$ cat src/rtl/mips_ctrl_pkg.sv
// Shared types and encodings for the multi-cycle MIPS sequencing controller.
// Optional feature macro: MIPS_CTRL_TRAP_EN (adds the HALT state and trap output).
package mips_ctrl_pkg;

    typedef enum logic [2:0] {
        S_FETCH  = 3'd0,
        S_DECODE = 3'd1,
        S_EXEC   = 3'd2,
        S_MEM    = 3'd3,
        S_WB     = 3'd4
`ifdef MIPS_CTRL_TRAP_EN
        , S_HALT = 3'd5
`endif
    } state_e;

    // Operation class handed to the ALU decoder; NONE yields an all-zero alu_ctl.
    typedef enum logic [1:0] {
        ALU_NONE  = 2'd0,
        ALU_ADD   = 2'd1,
        ALU_SUB   = 2'd2,
        ALU_FUNCT = 2'd3
    } alu_class_e;

    localparam logic [5:0] OP_RTYPE = 6'b000000;
    localparam logic [5:0] OP_LW    = 6'b100011;
    localparam logic [5:0] OP_SW    = 6'b101011;
    localparam logic [5:0] OP_BEQ   = 6'b000100;
    localparam logic [5:0] OP_ADDI  = 6'b001000;
    localparam logic [5:0] OP_J     = 6'b000010;

    localparam logic [5:0] FN_ADD = 6'b100000;
    localparam logic [5:0] FN_SUB = 6'b100010;
    localparam logic [5:0] FN_AND = 6'b100100;
    localparam logic [5:0] FN_OR  = 6'b100101;
    localparam logic [5:0] FN_SLT = 6'b101010;

    localparam logic [3:0] ALU_CTL_ADD = 4'b0010;
    localparam logic [3:0] ALU_CTL_SUB = 4'b0110;
    localparam logic [3:0] ALU_CTL_AND = 4'b0000;
    localparam logic [3:0] ALU_CTL_OR  = 4'b0001;
    localparam logic [3:0] ALU_CTL_SLT = 4'b0111;

    localparam logic [1:0] SRC_B_RT     = 2'b00;
    localparam logic [1:0] SRC_B_FOUR   = 2'b01;
    localparam logic [1:0] SRC_B_IMM    = 2'b10;
    localparam logic [1:0] SRC_B_IMM_SH = 2'b11;

    localparam logic [1:0] PC_SRC_ALU    = 2'b00;
    localparam logic [1:0] PC_SRC_ALUOUT = 2'b01;
    localparam logic [1:0] PC_SRC_JUMP   = 2'b10;

    // True for every opcode the controller knows how to sequence.
    function automatic logic op_legal(input logic [5:0] op);
        logic ok;
        case (op)
            OP_RTYPE, OP_LW, OP_SW, OP_BEQ, OP_ADDI, OP_J: ok = 1'b1;
            default:                                       ok = 1'b0;
        endcase
        return ok;
    endfunction

endpackage

$ cat src/rtl/mips_mc_ctrl_if.sv
// Unified instruction/data memory handshake between controller and memory.
interface mips_mc_ctrl_if;
    logic mem_req;
    logic mem_we;
    logic i_or_d;
    logic mem_ready;

    modport master (output mem_req, output mem_we, output i_or_d, input mem_ready);
    modport slave  (input mem_req, input mem_we, input i_or_d, output mem_ready);
endinterface

$ cat src/rtl/mips_alu_dec.sv
// Maps an ALU operation class plus the R-type funct field onto alu_ctl.
module mips_alu_dec
    import mips_ctrl_pkg::*;
(
    input  alu_class_e  cls,
    input  logic [5:0]  funct,
    output logic [3:0]  alu_ctl
);

    // Class/funct decode; unknown funct falls back to add.
    always_comb begin
        alu_ctl = ALU_CTL_AND;
        case (cls)
            ALU_ADD: alu_ctl = ALU_CTL_ADD;
            ALU_SUB: alu_ctl = ALU_CTL_SUB;
            ALU_FUNCT: begin
                case (funct)
                    FN_ADD:  alu_ctl = ALU_CTL_ADD;
                    FN_SUB:  alu_ctl = ALU_CTL_SUB;
                    FN_AND:  alu_ctl = ALU_CTL_AND;
                    FN_OR:   alu_ctl = ALU_CTL_OR;
                    FN_SLT:  alu_ctl = ALU_CTL_SLT;
                    default: alu_ctl = ALU_CTL_ADD;
                endcase
            end
            default: alu_ctl = 4'b0000;
        endcase
    end

endmodule

$ cat src/rtl/mips_mc_ctrl.sv
// Multi-cycle MIPS controller: FSM, datapath control decode and retire counter.
// Optional feature macro: MIPS_CTRL_TRAP_EN (illegal opcode halts and raises trap).
module mips_mc_ctrl
    import mips_ctrl_pkg::*;
#(
    parameter int CNT_W = 32
) (
    input  logic             clk,
    input  logic             reset,
    input  logic [5:0]       opcode,
    input  logic [5:0]       funct,
    input  logic             zero,
    mips_mc_ctrl_if.master   mem,
    output logic             ir_we,
    output logic             pc_we,
    output logic             reg_we,
    output logic             alu_src_a,
    output logic [1:0]       alu_src_b,
    output logic [3:0]       alu_ctl,
    output logic [1:0]       pc_src,
    output logic             reg_dst,
    output logic             mem_to_reg,
    output logic [2:0]       state,
    output logic [CNT_W-1:0] instr_retired
`ifdef MIPS_CTRL_TRAP_EN
    , output logic           trap
`endif
);

    state_e           state_q, state_d;
    logic [CNT_W-1:0] cnt_q;
    alu_class_e       alu_cls_s;
    logic             mem_req_s, mem_we_s, ir_we_s, pc_we_s, reg_we_s, retire_s;

    mips_alu_dec u_alu_dec (
        .cls     (alu_cls_s),
        .funct   (funct),
        .alu_ctl (alu_ctl)
    );

    // State register; reset aborts any in-flight instruction.
    always_ff @(posedge clk or negedge reset) begin
        if (!reset) begin
            state_q <= S_FETCH;
        end else begin
            state_q <= state_d;
        end
    end

    // Retired-instruction counter, bumped as an instruction leaves its final state.
    always_ff @(posedge clk or negedge reset) begin
        if (!reset) begin
            cnt_q <= '0;
        end else if (retire_s) begin
            cnt_q <= cnt_q + CNT_W'(1);
        end else begin
            cnt_q <= cnt_q;
        end
    end

    // Next-state and control decode; everything defaults to 0 / hold.
    always_comb begin
        state_d    = state_q;
        mem_req_s  = 1'b0;
        mem_we_s   = 1'b0;
        mem.i_or_d = 1'b0;
        ir_we_s    = 1'b0;
        pc_we_s    = 1'b0;
        reg_we_s   = 1'b0;
        alu_src_a  = 1'b0;
        alu_src_b  = SRC_B_RT;
        alu_cls_s  = ALU_NONE;
        pc_src     = PC_SRC_ALU;
        reg_dst    = 1'b0;
        mem_to_reg = 1'b0;
        retire_s   = 1'b0;
        case (state_q)
            S_FETCH: begin
                mem_req_s = 1'b1;
                alu_src_b = SRC_B_FOUR;
                alu_cls_s = ALU_ADD;
                if (mem.mem_ready) begin
                    ir_we_s = 1'b1;
                    pc_we_s = 1'b1;
                    state_d = S_DECODE;
                end else begin
                    state_d = S_FETCH;
                end
            end
            S_DECODE: begin
                // Branch target is precomputed into ALUOut here.
                alu_src_b = SRC_B_IMM_SH;
                alu_cls_s = ALU_ADD;
                if (opcode == OP_J) begin
                    pc_we_s  = 1'b1;
                    pc_src   = PC_SRC_JUMP;
                    retire_s = 1'b1;
                    state_d  = S_FETCH;
                end else if (op_legal(opcode)) begin
                    state_d = S_EXEC;
                end else begin
`ifdef MIPS_CTRL_TRAP_EN
                    state_d  = S_HALT;
`else
                    retire_s = 1'b1;
                    state_d  = S_FETCH;
`endif
                end
            end
            S_EXEC: begin
                alu_src_a = 1'b1;
                case (opcode)
                    OP_RTYPE: begin
                        alu_cls_s = ALU_FUNCT;
                        state_d   = S_WB;
                    end
                    OP_LW, OP_SW: begin
                        alu_src_b = SRC_B_IMM;
                        alu_cls_s = ALU_ADD;
                        state_d   = S_MEM;
                    end
                    OP_ADDI: begin
                        alu_src_b = SRC_B_IMM;
                        alu_cls_s = ALU_ADD;
                        state_d   = S_WB;
                    end
                    OP_BEQ: begin
                        alu_cls_s = ALU_SUB;
                        pc_src    = PC_SRC_ALUOUT;
                        pc_we_s   = zero;
                        retire_s  = 1'b1;
                        state_d   = S_FETCH;
                    end
                    default: state_d = S_FETCH;
                endcase
            end
            S_MEM: begin
                mem_req_s  = 1'b1;
                mem.i_or_d = 1'b1;
                mem_we_s   = (opcode == OP_SW);
                if (mem.mem_ready) begin
                    if (opcode == OP_SW) begin
                        retire_s = 1'b1;
                        state_d  = S_FETCH;
                    end else begin
                        state_d  = S_WB;
                    end
                end else begin
                    state_d = S_MEM;
                end
            end
            S_WB: begin
                reg_we_s   = 1'b1;
                reg_dst    = (opcode == OP_RTYPE);
                mem_to_reg = (opcode == OP_LW);
                retire_s   = 1'b1;
                state_d    = S_FETCH;
            end
`ifdef MIPS_CTRL_TRAP_EN
            S_HALT: state_d = S_HALT;
`endif
            default: state_d = S_FETCH;
        endcase
    end

    // Strobes are gated by reset so nothing is written while held in reset.
    assign mem.mem_req   = mem_req_s & reset;
    assign mem.mem_we    = mem_we_s  & reset;
    assign ir_we         = ir_we_s   & reset;
    assign pc_we         = pc_we_s   & reset;
    assign reg_we        = reg_we_s  & reset;
    assign state         = state_q;
    assign instr_retired = cnt_q;
`ifdef MIPS_CTRL_TRAP_EN
    assign trap          = (state_q == S_HALT);
`endif

endmodule
$ cat src/flat_wrapper.sv
// flat-port wrapper written by rule: the top's interface ports become plain ports
module mips_mc_ctrl_flat import mips_ctrl_pkg::*;
#(
    parameter int CNT_W = 32
)
  (clk, reset, opcode, funct, zero, ir_we, pc_we, reg_we, alu_src_a, alu_src_b, alu_ctl, pc_src, reg_dst, mem_to_reg, state, instr_retired, mem_mem_req, mem_mem_we, mem_i_or_d, mem_mem_ready);
  mips_mc_ctrl_if mem_i ();
  input  logic clk;
  input  logic reset;
  input  logic [5:0] opcode;
  input  logic [5:0] funct;
  input  logic zero;
  output logic ir_we;
  output logic pc_we;
  output logic reg_we;
  output logic alu_src_a;
  output logic [1:0] alu_src_b;
  output logic [3:0] alu_ctl;
  output logic [1:0] pc_src;
  output logic reg_dst;
  output logic mem_to_reg;
  output logic [2:0] state;
  output logic [CNT_W-1:0] instr_retired;
  output wire logic [$bits(mem_i.mem_req)-1:0] mem_mem_req;
  output wire logic [$bits(mem_i.mem_we)-1:0] mem_mem_we;
  output wire logic [$bits(mem_i.i_or_d)-1:0] mem_i_or_d;
  input wire logic [$bits(mem_i.mem_ready)-1:0] mem_mem_ready;
  assign mem_mem_req = mem_i.mem_req;
  assign mem_mem_we = mem_i.mem_we;
  assign mem_i_or_d = mem_i.i_or_d;
  assign mem_i.mem_ready = mem_mem_ready;
  mips_mc_ctrl #(.CNT_W(CNT_W)) u_core (.clk(clk), .reset(reset), .opcode(opcode), .funct(funct), .zero(zero), .mem(mem_i), .ir_we(ir_we), .pc_we(pc_we), .reg_we(reg_we), .alu_src_a(alu_src_a), .alu_src_b(alu_src_b), .alu_ctl(alu_ctl), .pc_src(pc_src), .reg_dst(reg_dst), .mem_to_reg(mem_to_reg), .state(state), .instr_retired(instr_retired));
endmodule
$ cat config.mk
export PLATFORM = asap7
export DESIGN_NAME = mips_mc_ctrl_flat
export DESIGN_NICKNAME = d
export VERILOG_FILES = /design/src/rtl/mips_ctrl_pkg.sv /design/src/rtl/mips_mc_ctrl_if.sv /design/src/rtl/mips_alu_dec.sv /design/src/rtl/mips_mc_ctrl.sv /design/src/flat_wrapper.sv
export SDC_FILE = /design/constraint.sdc
export NUM_CORES = 1
export LEC_CHECK = 0
export BUFFER_PORTS_ARGS = -buffer_cell BUFx2_ASAP7_75t_R
export CAP_MARGIN = 20
export CORE_UTILIZATION = 54
export CORNER = TC
export CTS_CLUSTER_SIZE = 20
export DETAILED_ROUTE_END_ITERATION = 8
export PLACE_DENSITY_LB_ADDON = 0.05
export SETUP_SLACK_MARGIN = 30.0
export SLEW_MARGIN = 10
export SYNTH_ARGS = -nofsm -noshare
export SYNTH_HDL_FRONTEND = slang
export SYNTH_SLANG_ARGS = --single-unit
$ cat constraint.sdc
# times in ps, capacitances in fF
create_clock -name clk -period 350 [get_ports clk]
set_input_delay 70 -clock clk [delete_from_list [all_inputs] [get_ports clk]]
set_output_delay 70 -clock clk [all_outputs]
set_load 3 [all_outputs]
# Word level (Yosys, flattened, before mapping)

Cells that the tools add are included.

Bits of input ports: 16
Output and inout bits: 52
Word-level logic and storage cells: 69
Bits in registers: 35

Bitwise gates (word level): 5
Add/sub/neg operators: 1
Equal/unequal tests: 16
Muxes and demuxes: 37
Reductions and logical operators: 8

Operator list:

| cell                    | number |
|---|---|
| $eq A6 B6 Y1 const B    | 6 |
| $add A32 B1 Y32 const B | 1 |
| $pmux W3 S4             | 2 |
| $mux W1                 | 21 |
| $pmux W2 S3             | 2 |
| $mux W3                 | 3 |
| $pmux W3 S3             | 1 |
| $pmux W2 S2             | 2 |
| $reduce_or A2 Y1        | 4 |
| $eq A3 B2 Y1 const B    | 2 |
| $eq A6 B2 Y1 const B    | 1 |
| $eq A6 B3 Y1 const B    | 1 |
| $eq A6 B4 Y1 const B    | 1 |
| $logic_not A6 Y1        | 1 |
| $mux W2                 | 3 |
| $pmux W3 S2             | 1 |
| $reduce_or A6 Y1        | 1 |
| $and A1 B1 Y1           | 5 |
| $eq A2 B2 Y1 const B    | 2 |
| $pmux W1 S4             | 1 |
| $eq A3 B1 Y1 const B    | 1 |
| $eq A3 B3 Y1 const B    | 1 |
| $logic_not A3 Y1        | 1 |
| $pmux W1 S3             | 1 |
| other kinds (2)         | 2 |

# Logic depth before layout (Yosys ltp)

Gate-level depths: netlist (run 1).

Depth in word-level cells: 8
Gate-level depth with buffers: 7
Mapped depth without buffers: 5

# Hierarchy

Synthesis (run 1) repeated with hierarchy kept, for this count alone.

Cells, all modules: 227
Area, all modules: 31.741 sq um

Modules (own cells, without submodules):

| module       | sequential area each (sq um) | cells each | instances | area each (sq um) |
|---|---|---|---|---|
| mips_mc_ctrl | 13.268                       | 210        | 1         | 30.326 |
| mips_alu_dec | 0.000                        | 17         | 1         | 1.414 |

# Least setup slack after synthesis (run 1)

Ideal clock, no wire load.

Path kind: input to register
Start point: input port opcode[3]
End point: register u_core.cnt_q[2] (netlist: u_core.instr_retired[2])
Buffers on the path: 2
Required time: 321.7 ps
Path slack: 15.8 ps
Setup time: 28.3 ps
Arrival: 305.9 ps
Stages: 7
Path through: BUFx6f -> OR5x1 -> OR5x1 -> OA211x2 -> BUFx6f -> AOI211x1 -> XNOR2x1

Longest elaborated chain between the ends: 8
Elaborated cells on any way between the ends: 16
Classes of those cells: eq/ne: 5; mux: 9; reduce/logical: 2

RTL lines:

| what                                       | RTL line                                 | source |
|---|---|---|
| start: declaration                         | flat_wrapper.sv:10                       | `input logic [5:0] opcode;` |
| $eq A6 B3 Y1, or another cell as far along | mips_ctrl_pkg.sv:55, mips_mc_ctrl.sv:112 |  |
| $reduce_or A6 Y1                           | mips_ctrl_pkg.sv:55                      | `case (op)` |
| $mux W1                                    | mips_ctrl_pkg.sv:55                      |  |
| $mux W1                                    | mips_mc_ctrl.sv:94                       | `if (opcode == OP_J) begin` |
| $mux W1                                    | mips_mc_ctrl.sv:77                       | `case (state_q)` |
| $mux W1                                    | mips_mc_ctrl.sv:99                       | `end else if (op_legal(opcode)) begin` |
| $mux W1                                    | mips_mc_ctrl.sv:94                       |  |
| $pmux W1 S4 (*)                            | mips_mc_ctrl.sv:77                       |  |
| end signal: assignment                     | mips_mc_ctrl.sv:55                       | `cnt_q <= cnt_q + CNT_W'(1);` |
| end signal: assignment                     | mips_mc_ctrl.sv:57                       | `cnt_q <= cnt_q;` |
| end: declaration                           | mips_mc_ctrl.sv:31                       | `logic [CNT_W-1:0] cnt_q;` |

Every way passes the cells marked *; elsewhere a longest branch is shown, timed or not. The select of a mux whose other input is x is not followed.
A chain may end at the register's enable or synchronous reset.

# Worst setup path in the final report (run 1)

Start point: register u_core.state_q[2] (netlist: u_core.state[2])
End point: output port alu_ctl[1]

Longest elaborated chain between the ends: 5
Elaborated cells on any way between the ends: 9
Classes of those cells: eq/ne: 5; mux: 2; reduce/logical: 2

RTL lines:

| what                                             | RTL line           | source |
|---|---|---|
| start: declaration                               | mips_mc_ctrl.sv:30 | `state_e state_q, state_d;` |
| start signal: assignment                         | mips_mc_ctrl.sv:46 | `state_q <= state_d;` |
| $eq A3 B1 Y1 or $logic_not A3 Y1 (tied branches) | mips_mc_ctrl.sv:77 |  |
| $reduce_or A2 Y1 (no line)                       | -                  |  |
| $pmux W2 S2 (*)                                  | mips_mc_ctrl.sv:77 |  |
| $eq A2 B2 Y1 or $eq A2 B1 Y1 (tied branches)     | mips_alu_dec.sv:13 | `case (cls)` |
| $pmux W3 S3 (*)                                  | mips_alu_dec.sv:13 |  |
| end: declaration                                 | flat_wrapper.sv:18 | `output logic [3:0] alu_ctl;` |

Every way passes the cells marked *; elsewhere a longest branch is shown, timed or not.

==> results of run 1 <==
worst register-to-register path, stage by stage, from the launching register on:
cell         delay (ps)
DFFASRHQNx1          71
OR5x1                56
OR4x1                58
OR3x2                59
AOI211x1             29
XNOR2x1              26
layout make-up:
| cell class | count | area, µm² | area share |
|---|---|---|---|
| multi-input combinational | 148 | 18.25 | 0.3957 |
| clock inverter | 1 | 0.08748 | 0.001896 |
| tap | 58 | 1.691 | 0.03666 |
| inverter | 43 | 1.925 | 0.04172 |
| clock buffer | 7 | 0.7144 | 0.01549 |
| timing repair buffer | 100 | 8.617 | 0.1868 |
| tie | 36 | 1.575 | 0.03413 |
| sequential | 35 | 13.27 | 0.2876 |
per-layer routing:
layer / up-vias / routed length (µm) / track usage
M6: 0 / 0 / 0
M4: 43 / 78 / 0.03574
M7: - / 0 / 0
M5: 0 / 36 / 0.03213
M2: 1445 / 218 / 0.1848
M1: 971 / - / -
M3: 169 / 347 / 0.1757
kinds of logic after synthesis:
| kind of cell | share of synthesized area |
|---|---|
| compound gates | 0.1698 |
| xor+xnor | 0.1613 |
| buf+inv | 0.09375 |
| flops | 0.3843 |
| other cells | 0.002534 |
| simple gates | 0.1883 |
flip-flops by register name (all words and copies together), names as in the netlist:
register	cells
u_core.instr_retired	32
u_core.state	3
path summary, 6_finish.rpt:
path / startpoint / end / depth (start not counted)
setup / recovery: u_core.state[2]$_DFF_PN0_ / alu_ctl[1] / 6
hold reg to reg: u_core.instr_retired[31]$_DFFE_PN0P_ / u_core.instr_retired[31]$_DFFE_PN0P_ / 1
setup reg to reg: u_core.instr_retired[8]$_DFFE_PN0P_ / u_core.instr_retired[27]$_DFFE_PN0P_ / 5
min in group clk: mem_mem_ready / u_core.state[2]$_DFF_PN0_ / 2
hold / removal: reset / u_core.state[0]$_DFF_PN0_ / 1
max in group asynchronous: reset / u_core.instr_retired[19]$_DFFE_PN0P_ / 2
metrics by stage:
step / total power, µW / hold slack, ps
global placement: 283.1 / 58.59
finish: 359.6 / 7.150
CTS: 360.2 / 7.561
floorplan: 229.6 / 48.84
detailed placement: 284.5 / 59.38
global route: 373.1 / 5.324
synthesized netlist by cell type, drive strengths merged (2+ instances only):
master | instances | area, µm²
AND2 | 10 | 0.8748
AND3 | 10 | 0.8748
AND4 | 5 | 0.5103
AO21 | 22 | 1.925
AO22 | 2 | 0.2624
AOI211 | 16 | 2.799
BUF | 14 | 1.356
DFFASRHQN | 35 | 13.27
INV | 43 | 1.881
NAND2 | 2 | 0.1750
NAND3 | 2 | 0.3208
NOR2 | 3 | 0.2624
OA21 | 4 | 0.4082
OA211 | 2 | 0.2333
OR2 | 8 | 0.6998
OR3 | 15 | 1.312
OR4 | 6 | 0.6124
OR5 | 6 | 0.6998
XNOR2 | 32 | 5.570
timing repair:
action,CTS,global route
setup endpoints to repair,18,18
gates resized for setup,17,13
setup buffers,10,5
pin swaps,7,8
hold buffers,0,0
power by group:
group / internal [µW] / switching, µW
Clock: 35.0 / 40.6
Combinational: 68.3 / 85.2
Sequential: 117 / 13.2
Total: 221 / 139
==> results.md, run 1 <==
* Status: complete, no violations
* Crit-path slowest cell: DFFASRHQNx1
* CTS Root Cell: BUFx2
* Max Root-Sink Buffers at 2
* Crit path cell chain: BUFx3 -> AND3x4 -> AO21x2 -> NAND3x1 -> OA21x2 -> BUFx6f
* Share of cells above drive strength 1 at 0.3811
* Total gr overflow at 0
* Ant diodes at 0
* Final net count at 385
* Normalized max-slew margin at 0.6771
* Routed Antenna Nets at 0
* F_max at 2897 MHz
* Clock sink total at 35
* Largest net degree at the start of global routing at 35
* Cells after DPL at 405
* Drt drc at 0
* Final hold viol count at 0
* Die X at approximately 10 µm
* CTS tree: built
* WP data arrival at 275 ps
* CP Launch Type: register
* Final cell count without fillers at 428
* Die ar. at 99.90 µm²
* Die height at between 9 and 10 µm
* Worst VDD drop at 2.765 mV
* Post-DP HPWL at slightly above 500 µm
* RSZ-0062 raised after global routing: true
* Total Neg Setup Slack at 0 ps
* Max Slew Vio Count at 0
* Synth cell types at 27
* Total CTS buffers at 5
* Minimum clock period at 345.2 ps
* Seq cells post-synth at 35
* Synthesized cell area at 34.53 µm²
* Row count at 29
* Max incr delay on CP at approximately 80 ps
* Hold crit path type: input port to asynchronous set/reset pin
* Async S/R FF share, synth at 1.000
* Worst EP required at 280 ps
* Final Util at 0.7422
* First-pass GRT wire length at 1150 µm
* WL final at 681 µm
* Setup Crit Path Kind: register to output port
* Worst Slack Setup Final at 4.810 ps
* Worst skew pair latency at 52 ps
* Fill cells at between 300 and 400
* Via density at 6.140
* Setup violators final at 0
* Slew @ Worst Pin at ~100 ps
* Cell area after layout at between 40 and 50 µm²
* DP Worst Slack at 4.825 ps
* First-iteration detailed-routing DRC count at 79
* Total GRT Usage at 0.08772
* Most frequent cells in the layout: BUFx2 (60), INVx1 (40), DFFASRHQNx1 (35), TIEHIx1 (35), BUFx3 (33)
* Lkg Pwr at 0.04097 µW
* GPL Wtd Cong at 0.5504
* Core ar. at 62.15 µm²
* CP max FO at 4
* Via count at 2,628
* Starting Density at 0.5555
* WP buf/inv at 2
* # IOs at 68
* Crit share post-route at 0.9863
* H-tree levels at 2
* Yosys synthesis warning count at 1
* Max-capacitance violation count at 0
* Area delta synth->final at 33.62%
* Reg2reg setup slack at between 30 and 40 ps
* Clock Skews at 5.117 ps
* Synth Flop Type: DFFASRHQNx1
* Commonest non-fill, non-tap cell in the layout: BUFx2
* Post-Syn Area per Cell at 0.1427 µm²
* Vias in the first global route at around 2,600
* Wirelength per Cell at 1.591 µm
* Cells after synthesis at 242
* Placed cell areas at 43.00 µm²
* Critical path endpoint category: output port
* Clock transition at path regs at 33 ps
* I/O Buffers at 66
* Drt first pass iters at 2
* Sequential area share after synthesis at 0.3843
* CP delay by family, top: flip-flops
* PD cells at between 7000 and 8000 nW/µm²
Note: power is estimated with default switching activity, not from simulation.
==> run 2, diff against run 1 <==
BUFFER_PORTS_ARGS = not set   (was -buffer_cell BUFx2_ASAP7_75t_R)
CORE_UTILIZATION = 63   (was 54)
DONT_BUFFER_PORTS = 1   (was not set)
SETUP_SLACK_MARGIN = not set   (was 30.0)
==> results.md, run 2 (synthesis results as in run 1) <==
* GPL Wtd Cong at 0.5588
* Via density at 6.655
* Clock transition at path regs at 35 ps
* Die ar. at roughly 88 µm²
* Die X at 9.402 µm
* I/O Buffers at 0
* Hold path startpoint: mem_mem_ready
* # IOs at slightly below 70
* Clock Skews at 5.860 ps
* Reg-to-reg critical path startpoint: u_core.instr_retired[9]$_DFFE_PN0P_
* Hold crit path type: input port to register
* Die height at 9.402 µm
* Max Slew Vio Count at 0
* Minimum clock period at between 300 and 400 ps
* Via count at approximately 2,300
* WL final at 606 µm
* Row count at 27
* Sink of the worst hold path: u_core.state[2]$_DFF_PN0_
* Max Root-Sink Buffers at 2
* Total GRT Usage at 0.08653
* Post-DP HPWL at ~450 µm
* H-tree levels at 2
* First-iteration detailed-routing DRC count at 57
* WP data arrival at 282 ps
* Most used cell, CP: AND2x4
* Final total power at 307.2 µW
* Failing checks: setup timing
* F_max at 2839 MHz
* Setup Crit Path Kind: register to output port
* PD cells at 7963 nW/µm²
* Share of cells above drive strength 1 at 0.1840
* Final net count at slightly above 300
* Crit share post-route at 1.006
* Drt first pass iters at 4
* Max incr delay on CP at 71 ps
* Reg2reg setup slack at between 15 and 20 ps
* CP max FO at 6
* CTS Root Cell: BUFx2
* Hold Crit Depth at 1
* Worst VDD drop at 2.012 mV
* Crit path cell chain: BUFx3 -> AND2x4 -> AND2x4 -> AND4x1 -> AO21x1 -> OA21x2
* Slew @ Worst Pin at about 150 ps
* R2R cell count at 5
* Cell area after layout at between 30 and 40 µm²
* Core ar. at 53.54 µm²
* Most frequent cells in the layout: INVx1 (42), DFFASRHQNx1 (35), TIEHIx1 (35)
* CP Launch Type: register
* Placed cell areas at 37.43 µm²
* Max-capacitance violation count at 0
* RSZ-0062 raised after global routing: true
* Drt drc at 0
* Total CTS buffers at 5
* Worst skew pair latency at 54 ps
* Area delta synth->final at 11.74%
* Setup violators final at 1
* Crit-path slowest cell: DFFASRHQNx1
* Starting Density at 0.6449
* Critical path endpoint category: output port
* CTS tree: built
* Clock sink total at 35
* Fill cells at 308
* Worst EP required at 280 ps
* Worst Slack Setup Final at -2.262 ps
* Max reg flops at 32
* Wirelength per Cell at 1.772 µm
* FF/Latch Area at roughly 13 µm²
* Lkg Pwr at 0.02793 µW
* Final hold viol count at 0
* Ant diodes at 0
* FF-to-FF End: u_core.instr_retired[28]$_DFFE_PN0P_
* Commonest non-fill, non-tap cell in the layout: INVx1
* Largest net degree at the start of global routing at 36
* Routed Antenna Nets at 0
* Normalized max-slew margin at 0.5376
* Status: finished with violations
* Vias in the first global route at about 2,100
* DP Worst Slack at 21.02 ps
* First-pass GRT wire length at 973 µm
* Total gr overflow at 0
* Area occupied by multi-input gates at 18.05 µm²
## run 2: cell count changes in the layout (fill, tap and decap cells not counted), sizes merged
| cell | delta |
|---|---|
| INV | +2 |
| BUF | -84 |
## run 2: timing repair
action / CTS / global route
setup buffers: 2 / 2
hold endpoints to repair: 35 / 0
cloned: 0 / 0
hold buffers: 1 / 0
gates resized for setup: 1 / 2
pin swaps: 0 / 2
setup endpoints to repair: 4 / 5
## run 2: layout make-up
cell class | count | share of cell area
tap | 54 | 0.04082
timing repair buffer | 18 | 0.04195
clock inverter | 3 | 0.006047
multi-input combinational | 148 | 0.4679
clock buffer | 5 | 0.009448
tie | 36 | 0.04082
sequential | 35 | 0.3439
inverter | 43 | 0.04913
## run 2: per-layer routing
layer | vias up | wire length (µm) | part of all wire | GRT usage
M7 | - | 0 | 0 | 0
M4 | 43 | 85 | 0.14 | 0.05217
M3 | 179 | 293 | 0.48 | 0.1753
M6 | 0 | 0 | 0 | 0
M5 | 0 | 33 | 0.054 | 0.03116
M1 | 804 | - | - | -
M2 | 1250 | 194 | 0.32 | 0.1664
## run 2: power by group
group,total (µW),internal [µW],switching (µW)
logic,111,40.9,69.8
clock network,61.2,18.3,42.9
registers,135,117,18.0
total,307,176,131
## run 2: metrics by stage
stage	setup TNS [ps]	std cells	hold WS, ps	util
after floorplan	0	276	48.84	-
after CTS	-21.48	340	14.12	0.7160
after detailed placement	0	329	49.36	0.6991
after global routing	-11.60	342	12.27	0.7206
after global placement	0	329	49.52	0.6991
final	-2.262	342	16.17	0.7206
## run 2: worst max-delay path: cells and delay by family (launching register included)
kind / cells / cell delay [ps]
AO/OA/AOI/OAI: 2 / 46
AND/OR/NAND/NOR: 3 / 81
flip-flops: 1 / 71
buffers and inverters: 1 / 29
## run 2: how the worst max path moves through the flow
stage                         startpoint                              endpoint  cells after the start
2_1_floorplan                  opcode[3]   u_core.instr_retired[2]$_DFFE_PN0P_                      7
3_3_place_gp                   opcode[3]  u_core.instr_retired[10]$_DFFE_PN0P_                      6
3_5_place_dp                   opcode[3]  u_core.instr_retired[28]$_DFFE_PN0P_                      6
4_1_cts        u_core.state[1]$_DFF_PN0_                            alu_ctl[2]                      5
5_1_grt        u_core.state[1]$_DFF_PN0_                                 pc_we                      6
6_report       u_core.state[1]$_DFF_PN0_                                 pc_we                      6
==> run 3, diff against run 2 <==
CORE_UTILIZATION = 54   (was 63)
SYNTH_HIERARCHICAL = 1   (was not set)
SYNTH_MINIMUM_KEEP_SIZE = 0   (was not set)
==> results.md, run 3 <==
* Status: finished with violations
* Failing checks: setup timing
* Ant diodes at 0
* Core ar. at approximately 58 µm²
* Most frequent cells after synthesis: INVx1 (45), DFFASRHQNx1 (35), XNOR2x1 (20)
* R2R cell count at 9
* Worst VDD drop at 2.527 mV
* Critical path endpoint category: output port
* Global-route layer with the greatest usage: M2
* M4 Use GR at 0.03628
* M3 Track Usage GR at 0.1636
* Crit-path slowest cell: DFFASRHQNx1
* Minimum clock period at 367.3 ps
* Crit share post-route at 1.049
* Row count at 28
* Yosys top cell by area: DFFASRHQNx1
* Wl on M2 at 202 µm
* Slew @ Worst Pin at 167.0 ps
* Hold crit path type: input port to register
* H-tree levels at 2
* FF/Latch Area at roughly 13 µm²
* Total gr overflow at 0
* Synth cell types at 29
* Async S/R FF share, synth at 1.000
* Hold path startpoint: mem_mem_ready
* Commonest non-fill, non-tap cell in the layout: INVx1
* Share of cells above drive strength 1 at 0.2343
* PD cells at 9795 nW/µm²
* Normalized max-slew margin at 0.4781
* Largest net degree at the start of global routing at 36
* Die X at 9.666 µm
* Total CTS buffers at 5
* Via count at roughly 2,200
* Wirelength per Cell at 1.725 µm
* Clock sink total at 35
* Via density at 6.480
* Synth Flop Type: DFFASRHQNx1
* Crit path cell chain: BUFx3 -> OR4x1 -> INVx2 -> NAND2x1 -> OR5x1 -> OA21x2
* Cells after synthesis at 227
* CP max FO at 4
* Worst skew pair latency at approximately 53 ps
* Die ar. at 93.43 µm²
* Max reg flops at 32
* Drt drc at 0
* Max Slew Vio Count at 0
* CP delay by family, top: simple AND/OR/NAND/NOR gates
* Sink of the worst hold path: u_core/state[2]$_DFF_PN0_
* Dominant cells by area after synthesis: DFFASRHQNx1 (42%), XNOR2x1 (11%), INVx1 (6.2%), OR4x1 (5.8%), XNOR2x2 (4.5%)
* Final total power at 367.2 µW
* RSZ-0062 raised after global routing: true
* Final net count at 301
* Area delta synth->final at 18.10%
* First-pass GRT wire length at roughly 970 µm
* Drt first pass iters at 4
* Worst Slack Setup Final at -17.30 ps
* FF-to-FF End: u_core/instr_retired[17]$_DFFE_PN0P_
* CTS tree: built
* Setup Crit Path Kind: register to output port
* Sequential area share after synthesis at 0.4180
* WL final at approximately 590 µm
* CP Launch Type: register
* Final Util at 0.6512
* Routed Antenna Nets at 0
* Clock Skews at 4.820 ps
* Worst EP required at ~280 ps
* Clock transition at path regs at 33 ps
* M3 wire length at roughly 280 µm
* Synthesized cell area at between 30 and 40 µm²
* Synth top area share at 0.4180
* Setup violators final at 4
* Yosys synthesis warning count at 34
* Max incr delay on CP at 83 ps
* # IOs at 68
* GPL Wtd Cong at 0.5447
* Total GRT Usage at 0.08297
* Max Root-Sink Buffers at 2
* Hold slack final at 18.80 ps
* Vias in the first global route at 2,107
* M4 routed WL at 64 µm
* Reg-to-reg critical path startpoint: u_core/state[1]$_DFF_PN0_
* GR Layer Usage M2 at 0.1813
* Seq cells post-synth at 35
* Fill cells at 328
* Most frequent cells in the layout: INVx1 (44), DFFASRHQNx1 (35), TIEHIx1 (35)
* Area occupied by multi-input gates at roughly 16 µm²
* Lkg Pwr at around 0.030 µW
* Starting Density at 0.5514
* Post-DP HPWL at 450.5 µm
* Final hold viol count at 0
* WP buf/inv at 2
* CTS Root Cell: BUFx2
* Die height at 9.666 µm
* Reg2reg setup slack at 12 ps
* Post-Syn Area per Cell at 0.1398 µm²
* Hold Crit Depth at 1
* WP data arrival at 297 ps
* I/O Buffers at 0
* Dominant cell by count in the synthesized netlist: INVx1
* F_max at 2723 MHz
* First-iteration detailed-routing DRC count at 76
* Max-capacitance violation count at 0
[run 3: cell count changes in the layout (fill, tap and decap cells not counted), moves of 5 or more]
cell,before,now
AOI211x1,16,0
AO21x1,22,9
OR4x1,6,18
XNOR2x1,30,20
BUFx3,16,25
XNOR2x2,2,9
OR2x2,8,2
OR5x1,6,11
[run 3: what timing repair did]
item,in CTS,in global routing
hold buffers,1,0
pin swaps,1,3
endpoints found under the hold margin,35,0
setup endpoints to repair,5,6
gates resized for setup,3,4
setup buffers,6,0
[run 3: through the flow]
step / setup slack (ps) / instance area [µm²] / TNS, ps / instances
after floorplan: 3.997 / 33.24 / 0 / 261
after global placement: 8.788 / 35.72 / 0 / 327
after detailed placement: 4.641 / 35.72 / 0 / 327
after CTS: -18.44 / 37.32 / -54.80 / 342
after global routing: -29.57 / 37.49 / -100.3 / 342
final: -17.30 / 37.49 / -48.63 / 342
[run 3: final cells by class]
cell class,count,share of cell area
multi-input cells,132,0.4150
flip-flops and latches,35,0.3539
repair buffers,28,0.06729
inverters,47,0.05640
well taps,56,0.04356
tie cells,36,0.04201
clock buffers,7,0.01984
clock inverters,1,0.001945
[run 3: report_power, final]
| part | switching, µW | internal, µW | total [µW] |
|---|---|---|---|
| clock network | 40.8 | 37.2 | 78.0 |
| registers | 19.7 | 137 | 157 |
| logic | 79.5 | 52.9 | 132 |
| total | 140 | 227 | 367 |
[run 3: cell families after synthesis]
kind of cell / Yosys count / share of synthesized area
buf+inv: 58 / 0.09876
xor+xnor: 29 / 0.1557
compound gates: 20 / 0.06706
flops: 35 / 0.4180
other cells: 2 / 0.002756
simple gates: 83 / 0.2577
[run 3: worst reg2reg max path, stage delays in order (launching register included)]
cell         delay [ps]
DFFASRHQNx1          81
INVx3                14
BUFx3                23
BUFx3                23
OR3x1                28
OA21x2               19
OA221x2              33
BUFx4f               30
OR4x1                41
XNOR2x2              30
[run 3: worst max path at each step]
stage,start,end,slack [ps],cells past startpoint
floorplan,u_core/state[1]$_DFF_PN0_,alu_ctl[1],4,9
global placement,opcode[3],u_core/instr_retired[16]$_DFFE_PN0P_,9,7
detailed placement,opcode[3],u_core/instr_retired[11]$_DFFE_PN0P_,5,7
CTS,u_core/state[1]$_DFF_PN0_,alu_ctl[1],-18,6
global route,u_core/state[1]$_DFF_PN0_,alu_ctl[0],-30,7
finish,u_core/state[1]$_DFF_PN0_,alu_ctl[1],-17,6
[run 3: routing by layer]
metal | vias to the layer above | share of wire
M1 | 808 | -
M2 | 1219 | 0.34
M3 | 138 | 0.48
M4 | 51 | 0.11
M5 | 0 | 0.071
M6 | 0 | 0
M7 | - | 0
